### src/rtl/deser16_word_assembler.sv
// Serial-to-parallel 16-bit word assembler, double-buffered valid/ready out.
// Define DESER16_PARITY_EN for a trailing even-parity bit and parity_err.
module deser16_word_assembler #(
  parameter int WIDTH     = 16,
  parameter bit MSB_FIRST = 1'b1
) (
  input  logic             clk,
  input  logic             reset,
  input  logic             sin,
  input  logic             sin_valid,
  input  logic             sof,
  output logic [WIDTH-1:0] word_out,
  output logic             word_valid,
  input  logic             word_ready,
  output logic [4:0]       bit_count,
  output logic             overrun,
  output logic             busy
`ifdef DESER16_PARITY_EN
  ,
  output logic             parity_err
`endif
);

  typedef enum logic {
    IDLE,
    SHIFT
  } state_t;

`ifdef DESER16_PARITY_EN
  localparam logic [4:0] LAST = 5'd16;
`else
  localparam logic [4:0] LAST = 5'd15;
`endif

  state_t           state;
  logic [WIDTH-1:0] shreg;
  logic [WIDTH-1:0] shifted;
  logic [WIDTH-1:0] first;
  logic [WIDTH-1:0] done_word;
  logic             complete;
  logic             load;

  always_comb begin
    if (MSB_FIRST) begin
      shifted = {shreg[WIDTH-2:0], sin};
      first   = {{(WIDTH-1){1'b0}}, sin};
    end else begin
      shifted = {sin, shreg[WIDTH-1:1]};
      first   = {sin, {(WIDTH-1){1'b0}}};
    end
`ifdef DESER16_PARITY_EN
    // Last serial bit is parity; data is already complete in shreg.
    done_word = shreg;
`else
    done_word = shifted;
`endif
    complete = sin_valid && !sof
            && (bit_count == LAST);
    load = complete
        && (!word_valid || word_ready);
  end

  assign busy = (state == SHIFT);

  always_ff @(posedge clk) begin
    if (reset) begin
      state      <= IDLE;
      shreg      <= '0;
      bit_count  <= '0;
      word_out   <= '0;
      word_valid <= 1'b0;
      overrun    <= 1'b0;
`ifdef DESER16_PARITY_EN
      parity_err <= 1'b0;
`endif
    end else begin
      if (sin_valid) begin
        unique case (1'b1)
          sof: begin
            shreg     <= first;
            bit_count <= 5'd1;
            state     <= SHIFT;
          end
          complete: begin
            shreg     <= '0;
            bit_count <= '0;
            state     <= IDLE;
          end
          default: begin
            shreg     <= shifted;
            bit_count <= bit_count + 5'd1;
            state     <= SHIFT;
          end
        endcase
      end
      // Completion into a full buffer drops the word.
      if (load) begin
        word_out   <= done_word;
        word_valid <= 1'b1;
`ifdef DESER16_PARITY_EN
        parity_err <= (^shreg) ^ sin;
`endif
      end else if (complete) begin
        overrun <= 1'b1;
      end else if (word_valid && word_ready) begin
        word_valid <= 1'b0;
      end
    end
  end

endmodule

### config.mk
export PLATFORM = asap7
export DESIGN_NAME = deser16_word_assembler
export DESIGN_NICKNAME = d
export VERILOG_FILES = /design/src/rtl/deser16_word_assembler.sv
export SDC_FILE = /design/constraint.sdc
export NUM_CORES = 1
export LEC_CHECK = 0
export BUFFER_PORTS_ARGS = -buffer_cell BUFx2_ASAP7_75t_R
export CORE_UTILIZATION = 55
export CORNER = TC
export DETAILED_ROUTE_END_ITERATION = 6
export GPL_TIMING_DRIVEN = 0
export PLACE_DENSITY = 0.79
export SYNTH_ARGS = -nofsm -noshare
export SYNTH_HDL_FRONTEND = slang
export SYNTH_SLANG_ARGS = --single-unit
### constraint.sdc
# times in ps, capacitances in fF
create_clock -name clk -period 470 [get_ports clk]
set_input_delay 94 -clock clk [delete_from_list [all_inputs] [get_ports clk]]
set_output_delay 94 -clock clk [all_outputs]
set_load 0.5 [all_outputs]
### asap7_excerpts/config.mk
# Some lines of asap7/config.mk
# A value set with ?= is a default, which the design's own settings replace.
export DONT_USE_CELLS          = *x1p*_ASAP7* *xp*_ASAP7*
export DONT_USE_CELLS          += SDF* ICG*
export IO_PLACER_H             ?= M4
export IO_PLACER_V             ?= M5
export PLACE_DENSITY ?= 0.60
export MIN_ROUTING_LAYER       ?= M2
export MIN_CLK_ROUTING_LAYER   ?= M4
export MAX_ROUTING_LAYER       ?= M7
### asap7_excerpts/tech.lef
# Some lines of asap7/lef/asap7_tech_1x_201209.lef
LAYER M1
  TYPE ROUTING ;
  DIRECTION VERTICAL ;
  PITCH 0.036 ;
  WIDTH 0.018 ;
END M1
LAYER M2
  TYPE ROUTING ;
  DIRECTION HORIZONTAL ;
  WIDTH 0.018 ;
  PITCH 0.045 0.036 ;
END M2
LAYER M3
  TYPE ROUTING ;
  DIRECTION VERTICAL ;
  PITCH 0.036 ;
  WIDTH 0.018 ;
END M3
LAYER M4
  TYPE ROUTING ;
  DIRECTION HORIZONTAL ;
  PITCH 0.048 ;
  WIDTH 0.024 ;
END M4
LAYER M5
  TYPE ROUTING ;
  DIRECTION VERTICAL ;
  PITCH 0.048 ;
  WIDTH 0.024 ;
END M5
LAYER M6
  TYPE ROUTING ;
  DIRECTION HORIZONTAL ;
  PITCH 0.064 ;
  WIDTH 0.032 ;
END M6
LAYER M7
  TYPE ROUTING ;
  DIRECTION VERTICAL ;
  PITCH 0.064 ;
  WIDTH 0.032 ;
  TYPE ROUTING ;
  DIRECTION VERTICAL ;
END M7
# Some lines of asap7/lef/asap7sc7p5t_28_R_1x_220121a.lef
SITE asap7sc7p5t
  CLASS CORE ;
  SIZE 0.054 BY 0.270 ;
END asap7sc7p5t
### asap7_excerpts/setRC.tcl
# Some lines of asap7/setRC.tcl
# Resistance in kohm and capacitance in fF, per um of wire. Final timing uses extracted values instead.
set_layer_rc -layer M2 -resistance 4.62311E-02 -capacitance 1.84542E-01
set_layer_rc -layer M3 -resistance 3.63251E-02 -capacitance 1.53955E-01
set_layer_rc -layer M4 -resistance 2.03083E-02 -capacitance 1.89434E-01
set_layer_rc -layer M5 -resistance 1.93005E-02 -capacitance 1.71593E-01
set_layer_rc -layer M6 -resistance 1.18619E-02 -capacitance 1.76146E-01
set_layer_rc -layer M7 -resistance 1.25311E-02 -capacitance 1.47030E-01
set_wire_rc -signal -resistance 3.23151E-02 -capacitance 1.73323E-01
set_wire_rc -clock -resistance 5.13971E-02 -capacitance 1.44549E-01
### asap7_excerpts/cells.lib
/* Parts of the Liberty data used for synthesis and timing (excerpt, values as in the source). It
   holds, for a selection of cell families, the type with the most total area after synthesis of the
   first run. It also covers part of the worst setup path after layout of the first run. Delay
   tables are given for some arcs of that path, cut to the rows and columns near its slews and
   loads. The other tables are samples, cut to their first index points. Units and nominal
   conditions, the same in each file, are given once. Other cells, attributes and tables are
   omitted. */
/* asap7/lib/NLDM/asap7sc7p5t_AO_RVT_TT_nldm_211120.lib.gz */
library (asap7sc7p5t_AO_RVT_TT_nldm_211120) {
  delay_model : table_lookup;
  capacitive_load_unit (1,ff);
  leakage_power_unit : "1pW";
  time_unit : "1ps";
  voltage_unit : "1V";
  nom_temperature : 25;
  nom_voltage : 0.7;
  operating_conditions (PVT_0P7V_25C) {
    process : 1;
    temperature : 25;
    voltage : 0.7;
  }
  cell (AOI211x1_ASAP7_75t_R) {
    area : 0.17496;
    leakage_power () {
      value : 89.8689;
    }
    pin (Y) {
      direction : output;
      function : "(!A1 * !B * !C) + (!A2 * !B * !C)";
    }
    pin (A1) {
      direction : input;
      capacitance : 0.821352;
    }
    pin (A2) {
      direction : input;
      capacitance : 0.905058;
    }
    pin (B) {
      direction : input;
      capacitance : 0.880672;
    }
    pin (C) {
      direction : input;
      capacitance : 0.96419;
    }
  }
}
/* asap7/lib/NLDM/asap7sc7p5t_INVBUF_RVT_TT_nldm_220122.lib.gz */
library (asap7sc7p5t_INVBUF_RVT_TT_nldm_211120) {
  lu_table_template (delay_template_7x7_x1) {
    variable_1 : input_net_transition;
    variable_2 : total_output_net_capacitance;
  }
  cell (BUFx2_ASAP7_75t_R) {
    area : 0.0729;
    pin (Y) {
      direction : output;
      function : "A";
      timing () {
        related_pin : "A";
        timing_sense : positive_unate;
        timing_type : combinational;
        cell_rise (delay_template_7x7_x1) {
          index_1 ("10, 20, 40");
          index_2 ("1.44, 2.88, 5.76");
          values ( \
            "18.9382, 22.2233, 28.3809", \
            "22.2077, 25.515, 31.5351", \
            "27.6291, 31.04, 37.1229" \
          );
        }
      }
    }
    pin (A) {
      direction : input;
      capacitance : 0.534279;
    }
  }
  cell (INVx1_ASAP7_75t_R) {
    area : 0.04374;
    pin (Y) {
      direction : output;
      function : "!A";
      timing () {
        related_pin : "A";
        timing_sense : negative_unate;
        timing_type : combinational;
        cell_rise (delay_template_7x7_x1) {
          index_1 ("20, 40, 80");
          index_2 ("1.44, 2.88, 5.76");
          values ( \
            "15.2686, 21.1646, 32.4575", \
            "20.6986, 28.2361, 39.9619", \
            "28.1233, 38.7407, 54.3196" \
          );
        }
      }
    }
    pin (A) {
      direction : input;
      capacitance : 0.619928;
    }
  }
}
/* asap7/lib/NLDM/asap7sc7p5t_OA_RVT_TT_nldm_211120.lib.gz */
library (asap7sc7p5t_OA_RVT_TT_nldm_211120) {
  cell (OA21x2_ASAP7_75t_R) {
    area : 0.10206;
    leakage_power () {
      value : 177.822;
    }
    pin (Y) {
      direction : output;
      function : "(A1 * B) + (A2 * B)";
    }
    pin (A1) {
      direction : input;
      capacitance : 0.554684;
    }
    pin (A2) {
      direction : input;
      capacitance : 0.584891;
    }
    pin (B) {
      direction : input;
      capacitance : 0.572654;
    }
  }
}
/* asap7/lib/NLDM/asap7sc7p5t_SEQ_RVT_TT_nldm_220123.lib */
library (asap7sc7p5t_SEQ_RVT_TT_nldm_220123) {
  lu_table_template (delay_template_7x7) {
    variable_1 : input_net_transition;
    variable_2 : total_output_net_capacitance;
  }
  power_lut_template (passive_power_template_7x1) {
    variable_1 : input_transition_time;
  }
  cell (DFFHQNx1_ASAP7_75t_R) {
    area : 0.2916;
    leakage_power () {
      value : 229.737;
    }
    pin (QN) {
      direction : output;
      function : "IQN";
      timing () {
        related_pin : "CLK";
        timing_sense : non_unate;
        timing_type : rising_edge;
        cell_fall (delay_template_7x7) {
          index_1 ("10, 20, 40, 80");
          index_2 ("1.44, 2.88");
          values ( \
            "52.3665, 60.6831", \
            "55.6394, 63.9543", \
            "61.2689, 69.5821", \
            "69.0054, 77.3232" \
          );
        }
      }
    }
    pin (CLK) {
      direction : input;
      capacitance : 0.474736;
      internal_power () {
        when : "(!D * !QN)";
        fall_power (passive_power_template_7x1) {
          index_1 ("5, 10");
          values ( \
            "0.573837, 0.570405" \
          );
        }
      }
    }
    pin (D) {
      direction : input;
      capacitance : 0.558822;
    }
    ff (IQN,IQNN) {
      clocked_on : "CLK";
      next_state : "!D";
    }
  }
}
/* asap7/lib/NLDM/asap7sc7p5t_SIMPLE_RVT_TT_nldm_211120.lib.gz */
library (asap7sc7p5t_SIMPLE_RVT_TT_nldm_211120) {
  cell (OR4x1_ASAP7_75t_R) {
    area : 0.10206;
    leakage_power () {
      value : 88.8269;
    }
    pin (Y) {
      direction : output;
      function : "(A) + (B) + (C) + (D)";
    }
    pin (A) {
      direction : input;
      capacitance : 0.596175;
    }
    pin (B) {
      direction : input;
      capacitance : 0.551855;
    }
    pin (C) {
      direction : input;
      capacitance : 0.547777;
    }
    pin (D) {
      direction : input;
      capacitance : 0.567232;
    }
  }
}
; The excerpt's cells in the synthesized netlist of the first run
[synth_cell_usage]
columns = cell_type, n, total_area_um2
row1 = DFFHQNx1, 39, 11.372
row2 = AOI211x1, 11, 1.925
row3 = OA21x2, 15, 1.531
row4 = OR4x1, 15, 1.531
row5 = INVx1, 30, 1.312
row6 = BUFx2, 9, 0.656
row7 = types not in the excerpt (16), 62, 6.401
row8 = total, 181, 24.728

; Cell delays on the worst setup path of the routed design of the first run
; Extracted parasitics: loads include the wires, and delays are computed at the effective capacitance, not at the whole load.
[layout_launch]
path_type = reg-to-output
launch_clock_arrival_ps = 51.8
[layout_path_arcs]
columns = cell_type, arc, edge_in_out, wire_delay_in_ps, input_transition_ps, load_fF, cell_delay_ps
row1 = DFFHQNx1, CLK->QN, rise->fall, 0.0, 33.7, 2.77, 67.0
row2 = INVx1, A->Y, fall->rise, 0.2, 34.8, 2.64, 25.1
row3 = BUFx2, A->Y, rise->rise, 0.2, 31.2, 0.63, 23.3
[layout_path_end]
arrival_time_ps = 167.7
required_ps = 376.0
setup_slack_ps = 208.3

==> results of run 1 <==
-- registers in the layout, indices dropped and copies added, names as in the netlist --
signal	cells
word_out	16
shreg	15
bit_count	5
busy	1
overrun	1
word_valid	1
-- critical path, stage by stage (launching register included) --
cell and delay (ps):
DFFHQNx1 67, INVx1 25, BUFx2 23
-- cell families (layout without fill, tap and decap cells) --
group,Yosys count,in the layout,synth area share [%]
xor+xnor,1,1,0.6486
compound gates,50,50,25.18
simple gates,49,49,18.81
flops,39,39,45.99
buf+inv,42,79,9.375
-- metrics by stage --
step | util [%] | total power [mW] | instances
after floorplan | - | 0.1094 | 181
after global placement | 65.62 | 0.1120 | 258
after detailed placement | 65.62 | 0.1121 | 258
final | 67.17 | 0.1594 | 266
after global routing | 67.17 | 0.1630 | 266
after CTS | 67.17 | 0.1595 | 266
-- Yosys cell counts (3+ instances only) --
library cell,count
OR4x1,15
OR3x1,6
AOI211x1,11
OR2x2,17
DFFHQNx1,39
BUFx2,9
OA211x2,7
AOI21x1,16
INVx1,30
OA21x2,15
AND3x1,3
NOR2x1,3
-- area by class of cell --
class / count / area (um2) / share of cell area (%)
Clock buffer: 8 / 0.6707 / 2.320
Multi-Input combinational cell: 100 / 11.04 / 38.17
Tap cell: 48 / 1.400 / 4.841
Sequential cell: 39 / 11.37 / 39.33
Timing Repair Buffer: 29 / 2.114 / 7.312
Buffer: 12 / 1.006 / 3.480
Inverter: 30 / 1.312 / 4.539
-- layer usage --
| metal | global-route usage [%] | vias to the layer above | part of all wire (%) |
|---|---|---|---|
| M7 | 0 | - | 0 |
| M6 | 0 | 0 | 0 |
| M5 | 2.941 | 0 | 4.2 |
| M4 | 2.701 | 21 | 7.5 |
| M3 | 14.68 | 78 | 49 |
| M2 | 15.76 | 883 | 39 |
| M1 | - | 687 | - |
-- final timing paths --
check / startpoint / end / slack, ps
worst max-delay path: bit_count[0] / bit_count[0] / 208
worst min-delay path: shreg[13] / word_out[14] / 57
worst max register to register: bit_count[0] / word_out[7] / 209
worst min register to register: shreg[13] / word_out[14] / 57
-- power by group through the flow --
stage          Clock, mW  Combinational [mW]  Sequential, mW
5_1_grt           0.0549             0.00939          0.0987
3_3_place_gp           0             0.00883           0.103
6_report          0.0518             0.00893          0.0987
3_5_place_dp           0             0.00894           0.103
2_1_floorplan          0             0.00637           0.103
4_1_cts           0.0518             0.00895          0.0987
==> results.ini, run 1 <==
[sta]
max_slew_margin_pct=79.63
fin_crit_sh_pct=55.68
finalSetupTns_ps=0
max_freq_ghz=3.821
holdWs_ps=57.05
setup_viol=0
min_period_ps=261.7
finalWorstSetupSlack_ps=208.3
rsz0062_at_grt=no
finalHoldViolCount=0
worst_slew_pin_slew_ps=65.19
clock_skew_ps=3.831
drv_slew=0

[power_and_ir_drop]
pwr-share-seq_pct=61.9
irDropWorstVdd_uv=1293
p_per_area_nw_per_um2=5514
intPower_mw=0.1218
swShare_pct=23.55
p_sw_mw=0.03754
p_leak_nw=27.34
p_clk_share_pct=32.5
pwr-share-comb_pct=5.6

[clocking]
clock_latency_ps=52
cts_tree=done
hold_buffers=0
cts_sinks=39
cts.htree.levels=2
numCtsBuffers=5
postCtsSetupRepairBufs=0
cts_resized=0
clkSlewWorstSetupHoldPaths_ps=34
clock_path_buffers=2
root_buffer=BUFx2

[grt]
overflow=0
grt_pass1_vias=1633
grt_pass1_wl_um=729
track_usage_pct=7.420
grt_max_degree=12

[finish]
syn_to_final_growth_pct=16.92
nets=223
design_area_um2=28.91
layout_common_cells=BUFx2, DFFHQNx1, INVx1
final_common_cell=BUFx2
n_antenna_cell=0
fill_cells=231
drive_gt1_share_pct=41.74

[route]
firstDrtPassIters=2
num_vias=1669
routed_via_density=6.274
wl_m4_um=32
ant_nets=0
wl_m3_um=209
drt_first_iter_violations=14
wire_per_inst_um=1.609
wl_um=428
drt-m2-wl_um=167
route.detailed.drc=0

[place]
gp_congestion=0.4884
placement.cell_area_um2=28.24
hpwl_um=321.4
port_buffers=29
pre_cts_slack_ps=154.0

[outcome]
status=complete, no violations

[die]
die_h_um=8.705
die_x_um=8.705
die-area_um2=75.78
start_util_pct=57.45
fp-row-count=24
core_um2=43.04
io-pin-count=30

[synth]
yosysTopAreaCell=DFFHQNx1
ys.flop_type=DFFHQNx1
ys_types=22
netlist_area_um2=24.73
syn_area_per_cell_um2=0.1366
synth_area_leaders=DFFHQNx1, AOI211x1, AOI21x1, OA21x2, OR4x1
synth_seq_cells=39
netlist_instances=181
yosysWarnings=1
async_reset_ff_share_pct=0
ys_seq_area_share_pct=45.99
syn-num-nets=187
yosys.area.top_type_share_pct=45.99

[min_path]
min_path_type=flop to flop
holdPathStages=1

[setup_path]
crit_path_max_fanout=4
crit_arrival_ps=168
worstSetupPathType=flop to primary output
startpoint_type=flop
critPathCaptureType=primary output
reg2reg_depth=5
cp.required_ps=376

[flow_run]
cap_viol_max_count=0

No activity file was read; power rests on OpenSTA's default activity.
==> run 2, diff against run 1 <==
==> constraint.sdc (replaced) <==
# times in ps, capacitances in fF
create_clock -name clk -period 250 [get_ports clk]
set_input_delay 50 -clock clk [delete_from_list [all_inputs] [get_ports clk]]
set_output_delay 50 -clock clk [all_outputs]
set_load 0.5 [all_outputs]
==> run 2 against run 1 <==
Net effect: largest cell class unchanged; critical path depth increased by 3; register-to-register slack got worse by 210 ps; worst hold slack got worse by 35 ps; total power increased by 89%; non-clock buffer count increased by 1; clock power increased by 89%; the flow now finishes with violations (negative setup slack); core utilization increased by 0.30 points.
==> results.ini, run 2 (same netlist as run 1, synthesis figures left out) <==
[outcome]
status=finished with violations  ; was complete, no violations
failed_checks=negative setup slack

[finish]
regArea_um2=11.37  ; unchanged
drive_gt1_share_pct=42.01  ; was 41.74%
nets=224  ; was 223
fill_cells=232  ; was 231
design_area_um2=29.04  ; was 28.91 um2
layout_common_cells=BUFx2, DFFHQNx1, INVx1  ; unchanged
largest_reg_flops=16  ; unchanged
regMostFlops=word_out  ; unchanged
top_regs=word_out: 16 flops, shreg: 15 flops, bit_count: 5 flops  ; unchanged
n_antenna_cell=0  ; unchanged
fin_util_pct=67.48  ; was 67.17%
syn_to_final_growth_pct=17.45  ; was 16.92%
final_common_cell=BUFx2  ; unchanged
multi_input_area_um2=11.04  ; unchanged

[route]
wire_per_inst_um=1.644  ; was 1.609 um
wl_um=439  ; was 428 um
firstDrtPassIters=2  ; unchanged
drt_first_iter_violations=13  ; was 14
num_vias=1712  ; was 1669
ant_nets=0  ; unchanged
route.detailed.drc=0  ; unchanged
routed_via_density=6.412  ; was 6.274

[min_path]
min-delay-start=word_ready  ; was shreg[13]
min_path_type=primary input to flop  ; was flop to flop
holdPathStages=3  ; was 1
hold_end=word_valid  ; was word_out[14]

[power_and_ir_drop]
irDropWorstVdd_uv=2414  ; was 1293 uV
totalPowerFinal_mw=0.3008  ; was 0.1594 mW
p_per_area_nw_per_um2=10360  ; was 5514 nW/um2
p_leak_nw=27.67  ; was 27.34 nW

[die]
die-area_um2=75.78  ; unchanged
io-pin-count=30  ; unchanged
die_h_um=8.705  ; unchanged
core_um2=43.04  ; unchanged
die_x_um=8.705  ; unchanged
fp-row-count=24  ; unchanged
start_util_pct=57.45  ; unchanged

[setup_path]
reg2reg_slack_ps=-4  ; was 209 ps
crit_path_max_fanout=10  ; was 4
critPathCaptureType=flop  ; was primary output
r2r-start=bit_count[3]  ; was bit_count[0]
crit_start=bit_count[3]  ; was bit_count[0]
reg2reg_to=word_out[11]  ; was word_out[7]
worstSetupPathType=flop to flop  ; was flop to primary output
reg2reg_depth=5  ; unchanged
cp.required_ps=301  ; was 376 ps
startpoint_type=flop  ; unchanged
crit_arrival_ps=305  ; was 168 ps

[clocking]
cts_tree=done  ; unchanged
clock_path_buffers=2  ; unchanged
clkSlewWorstSetupHoldPaths_ps=34  ; about the same
clock_latency_ps=53  ; was 52 ps
hold_buffers=0  ; unchanged
cts_sinks=39  ; unchanged
cts.htree.levels=2  ; unchanged
root_buffer=BUFx2  ; unchanged
numCtsBuffers=5  ; unchanged

[place]
hpwl_um=321.4  ; unchanged
port_buffers=29  ; unchanged
gp_congestion=0.4884  ; unchanged
placement.cell_area_um2=28.24  ; unchanged

[sta]
finalHoldViolCount=0  ; unchanged
clock_skew_ps=4.191  ; was 3.831 ps
max_freq_ghz=3.939
min_period_ps=253.9
finalSetupTns_ps=-10.12  ; was 0 ps
max_slew_margin_pct=68.79  ; was 79.63%
fin_crit_sh_pct=101.5
rsz0062_at_grt=yes  ; was no
worst_slew_pin_slew_ps=99.86  ; was 65.19 ps
finalWorstSetupSlack_ps=-3.851  ; was 208.3 ps
drv_slew=0  ; unchanged
setup_viol=5  ; was 0

[grt]
grt_pass1_wl_um=736  ; was 729 um
overflow=0  ; unchanged
track_usage_pct=7.487  ; was 7.420%
grt_pass1_vias=1650  ; was 1633
grt_max_degree=12  ; unchanged

[flow_run]
cap_viol_max_count=0  ; unchanged

## run 2: changes by cell type in the layout (fill, tap and decap cells not counted)
| cell | change |
|---|---|
| BUFx2 | -1 |
| BUFx6f | +1 |
| BUFx3 | +2 |
| BUFx4f | -1 |
## run 2: report_power, final
| part | internal (mW) | total (mW) | switching (mW) | leakage [nW] |
|---|---|---|---|---|
| Sequential | 0.184 | 0.185 | 0.000970 | 8.56 |
| Clock | 0.0388 | 0.0978 | 0.0590 | 0.682 |
| Combinational | 0.00639 | 0.0177 | 0.0113 | 18.4 |
| Total | 0.230 | 0.301 | 0.0713 | 27.7 |
## run 2: per-layer routing
| layer | global-route usage, % | share of wire, % | up-vias | routed length (um) |
|---|---|---|---|---|
| M4 | 2.701 | 7.7 | 21 | 34 |
| M1 | - | - | 689 | - |
| M7 | 0 | 0 | - | 0 |
| M2 | 15.91 | 39 | 912 | 172 |
| M3 | 14.84 | 49 | 90 | 215 |
| M6 | 0 | 0 | 0 | 0 |
| M5 | 2.941 | 3.9 | 0 | 17 |
## run 2: what timing repair did
item	in CTS	in global routing
setup buffers	2	0
resized for setup	0	1
endpoints found under the hold margin	0	0
endpoints found under the setup margin	14	16
## run 2: through the flow
stage	setup WS (ps)	cells	hold WS, ps
2_1_floorplan	3.720	181	58.13
3_3_place_gp	-20.10	258	60.20
3_5_place_dp	-22.00	258	60.58
4_1_cts	-3.322	268	20.85
5_1_grt	-11.14	267	19.24
6_report	-3.851	267	21.57
## run 2: worst max path at each step
stage          slack [ps]            to
3_5_place_dp          -22  word_out[11]
4_1_cts                -3  word_out[11]
2_1_floorplan           4  word_out[11]
3_3_place_gp          -20  word_out[11]
6_report               -4  word_out[11]
5_1_grt               -11  word_out[11]
## run 2: cell type report
| type | count | share of cell area (%) |
|---|---|---|
| sequential | 39 | 39.16 |
| multi-input combinational | 100 | 38.00 |
| timing repair buffer | 31 | 7.882 |
| tap | 48 | 4.819 |
| inverter | 30 | 4.518 |
| buffer | 11 | 3.313 |
| clock buffer | 8 | 2.309 |
## run 2: critical path: stages, from the launching register on
cell      delay [ps]
DFFHQNx1          62
OR2x2             28
OR5x2             68
BUFx6f            29
OR3x1             29
OA211x2           35
==> run 3, diff against run 2 <==
--- a/config.mk
+++ b/config.mk
@@ -5,12 +5,14 @@
 export SDC_FILE = /design/constraint.sdc
 export NUM_CORES = 1
 export LEC_CHECK = 0
+export ABC_AREA = 1
 export BUFFER_PORTS_ARGS = -buffer_cell BUFx2_ASAP7_75t_R
 export CORE_UTILIZATION = 55
 export CORNER = TC
+export CTS_CLUSTER_DIAMETER = 25
 export DETAILED_ROUTE_END_ITERATION = 6
 export GPL_TIMING_DRIVEN = 0
-export PLACE_DENSITY = 0.79
+export PLACE_DENSITY = 0.78
 export SYNTH_ARGS = -nofsm -noshare
 export SYNTH_HDL_FRONTEND = slang
 export SYNTH_SLANG_ARGS = --single-unit
==> run 3 against run 2 <==
Net effect: global-route usage is 0.73 points lower; clock-buffer cell count is 2 lower; sequential power hardly changed; largest cell class is now multi-input combinational cells; final cell count is 15% higher; worst hold slack worse by 7.2 ps; maximum frequency is 6.3% higher; critical path depth stayed put; sequential share of layout area is 6.2 points lower; critical path type unchanged; clock skew is 1.4 ps higher; synthesized area is 22% higher; the flow now finishes without violations.
==> results.ini, run 3 <==
[finish]
multi_input_area_um2=15.45  ; was 11.04 um2
fin_util_pct=64.41  ; was 67.48%
regMostFlops=word_out  ; unchanged
regArea_um2=11.37  ; unchanged
drive_gt1_share_pct=25.98  ; was 42.01%
n_antenna_cell=0  ; unchanged
fill_cells=303  ; was 232
finalNonFillerCells=308  ; was 267
layout_common_cells=INVx1, BUFx2, DFFHQNx1  ; was BUFx2, DFFHQNx1, INVx1
largest_reg_flops=16  ; unchanged
design_area_um2=34.48  ; was 29.04 um2
nets=259  ; was 224
syn_to_final_growth_pct=13.86  ; was 17.45%
top_regs=word_out: 16 flops, shreg: 15 flops, bit_count: 5 flops  ; unchanged

[setup_path]
worstSetupPathType=flop to flop  ; unchanged
cp.required_ps=292  ; was 301 ps
critPathCaptureType=flop  ; unchanged
startpoint_type=flop  ; unchanged
crit_arrival_ps=281  ; was 305 ps
crit_path_max_fanout=10  ; unchanged

[die]
core_um2=53.54  ; was 43.04 um2
fp-row-count=27  ; was 24
die-area_um2=88.74  ; was 75.78 um2
start_util_pct=56.56  ; was 57.45%
io-pin-count=30  ; unchanged
die_x_um=9.420  ; was 8.705 um
die_h_um=9.420  ; was 8.705 um

[synth]
synth_area_leaders=DFFHQNx1, NAND3x1, AOI21x1, OAI21x1, INVx1  ; was DFFHQNx1, AOI211x1, AOI21x1, OA21x2, OR4x1
synth_seq_cells=39  ; unchanged
netlist_top_cells_count=INVx1, DFFHQNx1, AOI21x1  ; was DFFHQNx1, INVx1, OR2x2
syn-num-nets=224  ; was 187
syn_area_per_cell_um2=0.1389  ; was 0.1366 um2
ys_seq_area_share_pct=37.55  ; was 45.99%
yosys.area.top_type_share_pct=37.55  ; was 45.99%
netlist_instances=218  ; was 181
yosysWarnings=1  ; unchanged
ys.flop_type=DFFHQNx1  ; unchanged
netlist_area_um2=30.28  ; was 24.73 um2
ys_types=26  ; was 22
async_reset_ff_share_pct=0  ; unchanged
yosysMostFrequentCell=INVx1  ; was DFFHQNx1
yosysTopAreaCell=DFFHQNx1  ; unchanged

[sta]
max_slew_margin_pct=75.08  ; was 68.79%
rsz0062_at_grt=no  ; was yes
drv_slew=0  ; unchanged
max_freq_ghz=4.188  ; was 3.939 GHz
finalHoldViolCount=0  ; unchanged
setup_viol=0  ; was 5
worst_slew_pin_slew_ps=79.74  ; was 99.86 ps
clock_skew_ps=5.542  ; was 4.191 ps
finalSetupTns_ps=0  ; was -10.12 ps
min_period_ps=238.8  ; was 253.9 ps
fin_crit_sh_pct=95.50  ; was 101.5%
holdWs_ps=14.33  ; was 21.57 ps

[route]
routed_via_density=5.727  ; was 6.412
wl_m4_um=34  ; unchanged
route.detailed.drc=0  ; unchanged
drt-m2-wl_um=179  ; was 172 um
firstDrtPassIters=5  ; was 2
num_vias=1764  ; was 1712
drt_first_iter_violations=17  ; was 13
wire_per_inst_um=1.432  ; was 1.644 um
wl_m3_um=211  ; was 215 um
ant_nets=0  ; unchanged
wl_um=441  ; was 439 um

[clocking]
postCtsSetupRepairBufs=0  ; was 2
cts.htree.levels=2  ; unchanged
numCtsBuffers=5  ; unchanged
clock_latency_ps=54  ; was 53 ps
cts_sinks=39  ; unchanged
clock_path_buffers=2  ; unchanged
hold_buffers=0  ; unchanged
cts_resized=0  ; unchanged
root_buffer=BUFx2  ; unchanged
cts_tree=done  ; unchanged
clkSlewWorstSetupHoldPaths_ps=37  ; was 34 ps

[power_and_ir_drop]
pwr-share-seq_pct=62.6  ; was 61.6%
p_clk_share_pct=30.2  ; was 32.5%
p_per_area_nw_per_um2=8589  ; was 10360 nW/um2
intPower_mw=0.2185  ; was 0.2295 mW
p_leak_nw=30.43  ; was 27.67 nW
swShare_pct=26.21  ; was 23.69%
p_sw_mw=0.07762  ; was 0.07126 mW
irDropWorstVdd_uv=1938  ; was 2414 uV
pwr-share-comb_pct=7.2  ; was 5.9%

[grt]
grt_pass1_vias=1775  ; was 1650
grt_max_degree=13  ; was 12
track_usage_pct=6.757  ; was 7.487%
grt_pass1_wl_um=761  ; was 736 um
overflow=0  ; unchanged

[place]
port_buffers=28  ; was 29
gp_congestion=0.4963  ; was 0.4884
hpwl_um=342.2  ; was 321.4 um
dp.cells=300  ; was 258
placement.cell_area_um2=33.90  ; was 28.24 um2

[flow_run]
cap_viol_max_count=0  ; unchanged

[outcome]
status=complete, no violations  ; was finished with violations

[min_path]
min_path_type=primary input to flop  ; unchanged

## run 3: kinds of logic (layout without fill, tap and decap cells)
kind of cell           count (synthesis)  after routing  share of synthesized area [%]
AND/OR/NAND/NOR                       66             66                          29.13
AO/OA/AOI/OAI                         56             56                          21.38
buffers and inverters                 56             92                          11.41
XOR/XNOR                               1              1                         0.5296
flip-flops                            39             39                          37.55
## run 3: metrics by stage
stage / setup slack [ps] / power, mW
floorplan: 27.72 / 0.2104
global route: 4.072 / 0.3032
CTS: 13.29 / 0.2975
finish: 11.24 / 0.2962
global placement: 13.99 / 0.2155
detailed placement: 13.33 / 0.2155
## run 3: path summary, 6_finish.rpt
check | slack, ps | endpoint | cells past startpoint | from
worst max-delay path | 11 | bit_count[1] | 5 | bit_count[2]
worst max register to register | 11 | bit_count[1] | 5 | bit_count[2]
worst min-delay path | 14 | busy | 2 | reset
worst min register to register | 53 | overrun | 1 | overrun
## run 3: final cells by class
cell class | instances | area share (%)
clock inverter | 2 | 0.4228
buffer | 12 | 4.228
clock buffer | 6 | 1.268
inverter | 44 | 5.793
multi-input combinational | 123 | 44.82
sequential | 39 | 32.98
tap | 54 | 4.567
timing repair buffer | 28 | 5.920
## run 3: metal layers
metal / global-route usage, % / vias up / part of all wire [%]
M2: 14.65 / 915 / 41
M1: - / 760 / -
M3: 13.20 / 67 / 48
M6: 0 / 0 / 0
M5: 2.337 / 0 / 3.4
M7: 0 / - / 0
M4: 2.701 / 22 / 7.7
## run 3: worst max-delay path: stages, from the launching register on
cell and delay [ps]:
DFFHQNx1 72, NOR2x2 26, AND2x4 27, NAND2x2 31
BUFx12f 31, AND4x2 34
## run 3: power groups by stage
stage | registers [mW] | clock network (mW) | logic, mW
2_1_floorplan | 0.194 | 0 | 0.0166
3_3_place_gp | 0.194 | 0 | 0.0216
3_5_place_dp | 0.194 | 0 | 0.0217
4_1_cts | 0.185 | 0.0904 | 0.0217
5_1_grt | 0.185 | 0.0951 | 0.0227
6_report | 0.185 | 0.0893 | 0.0215
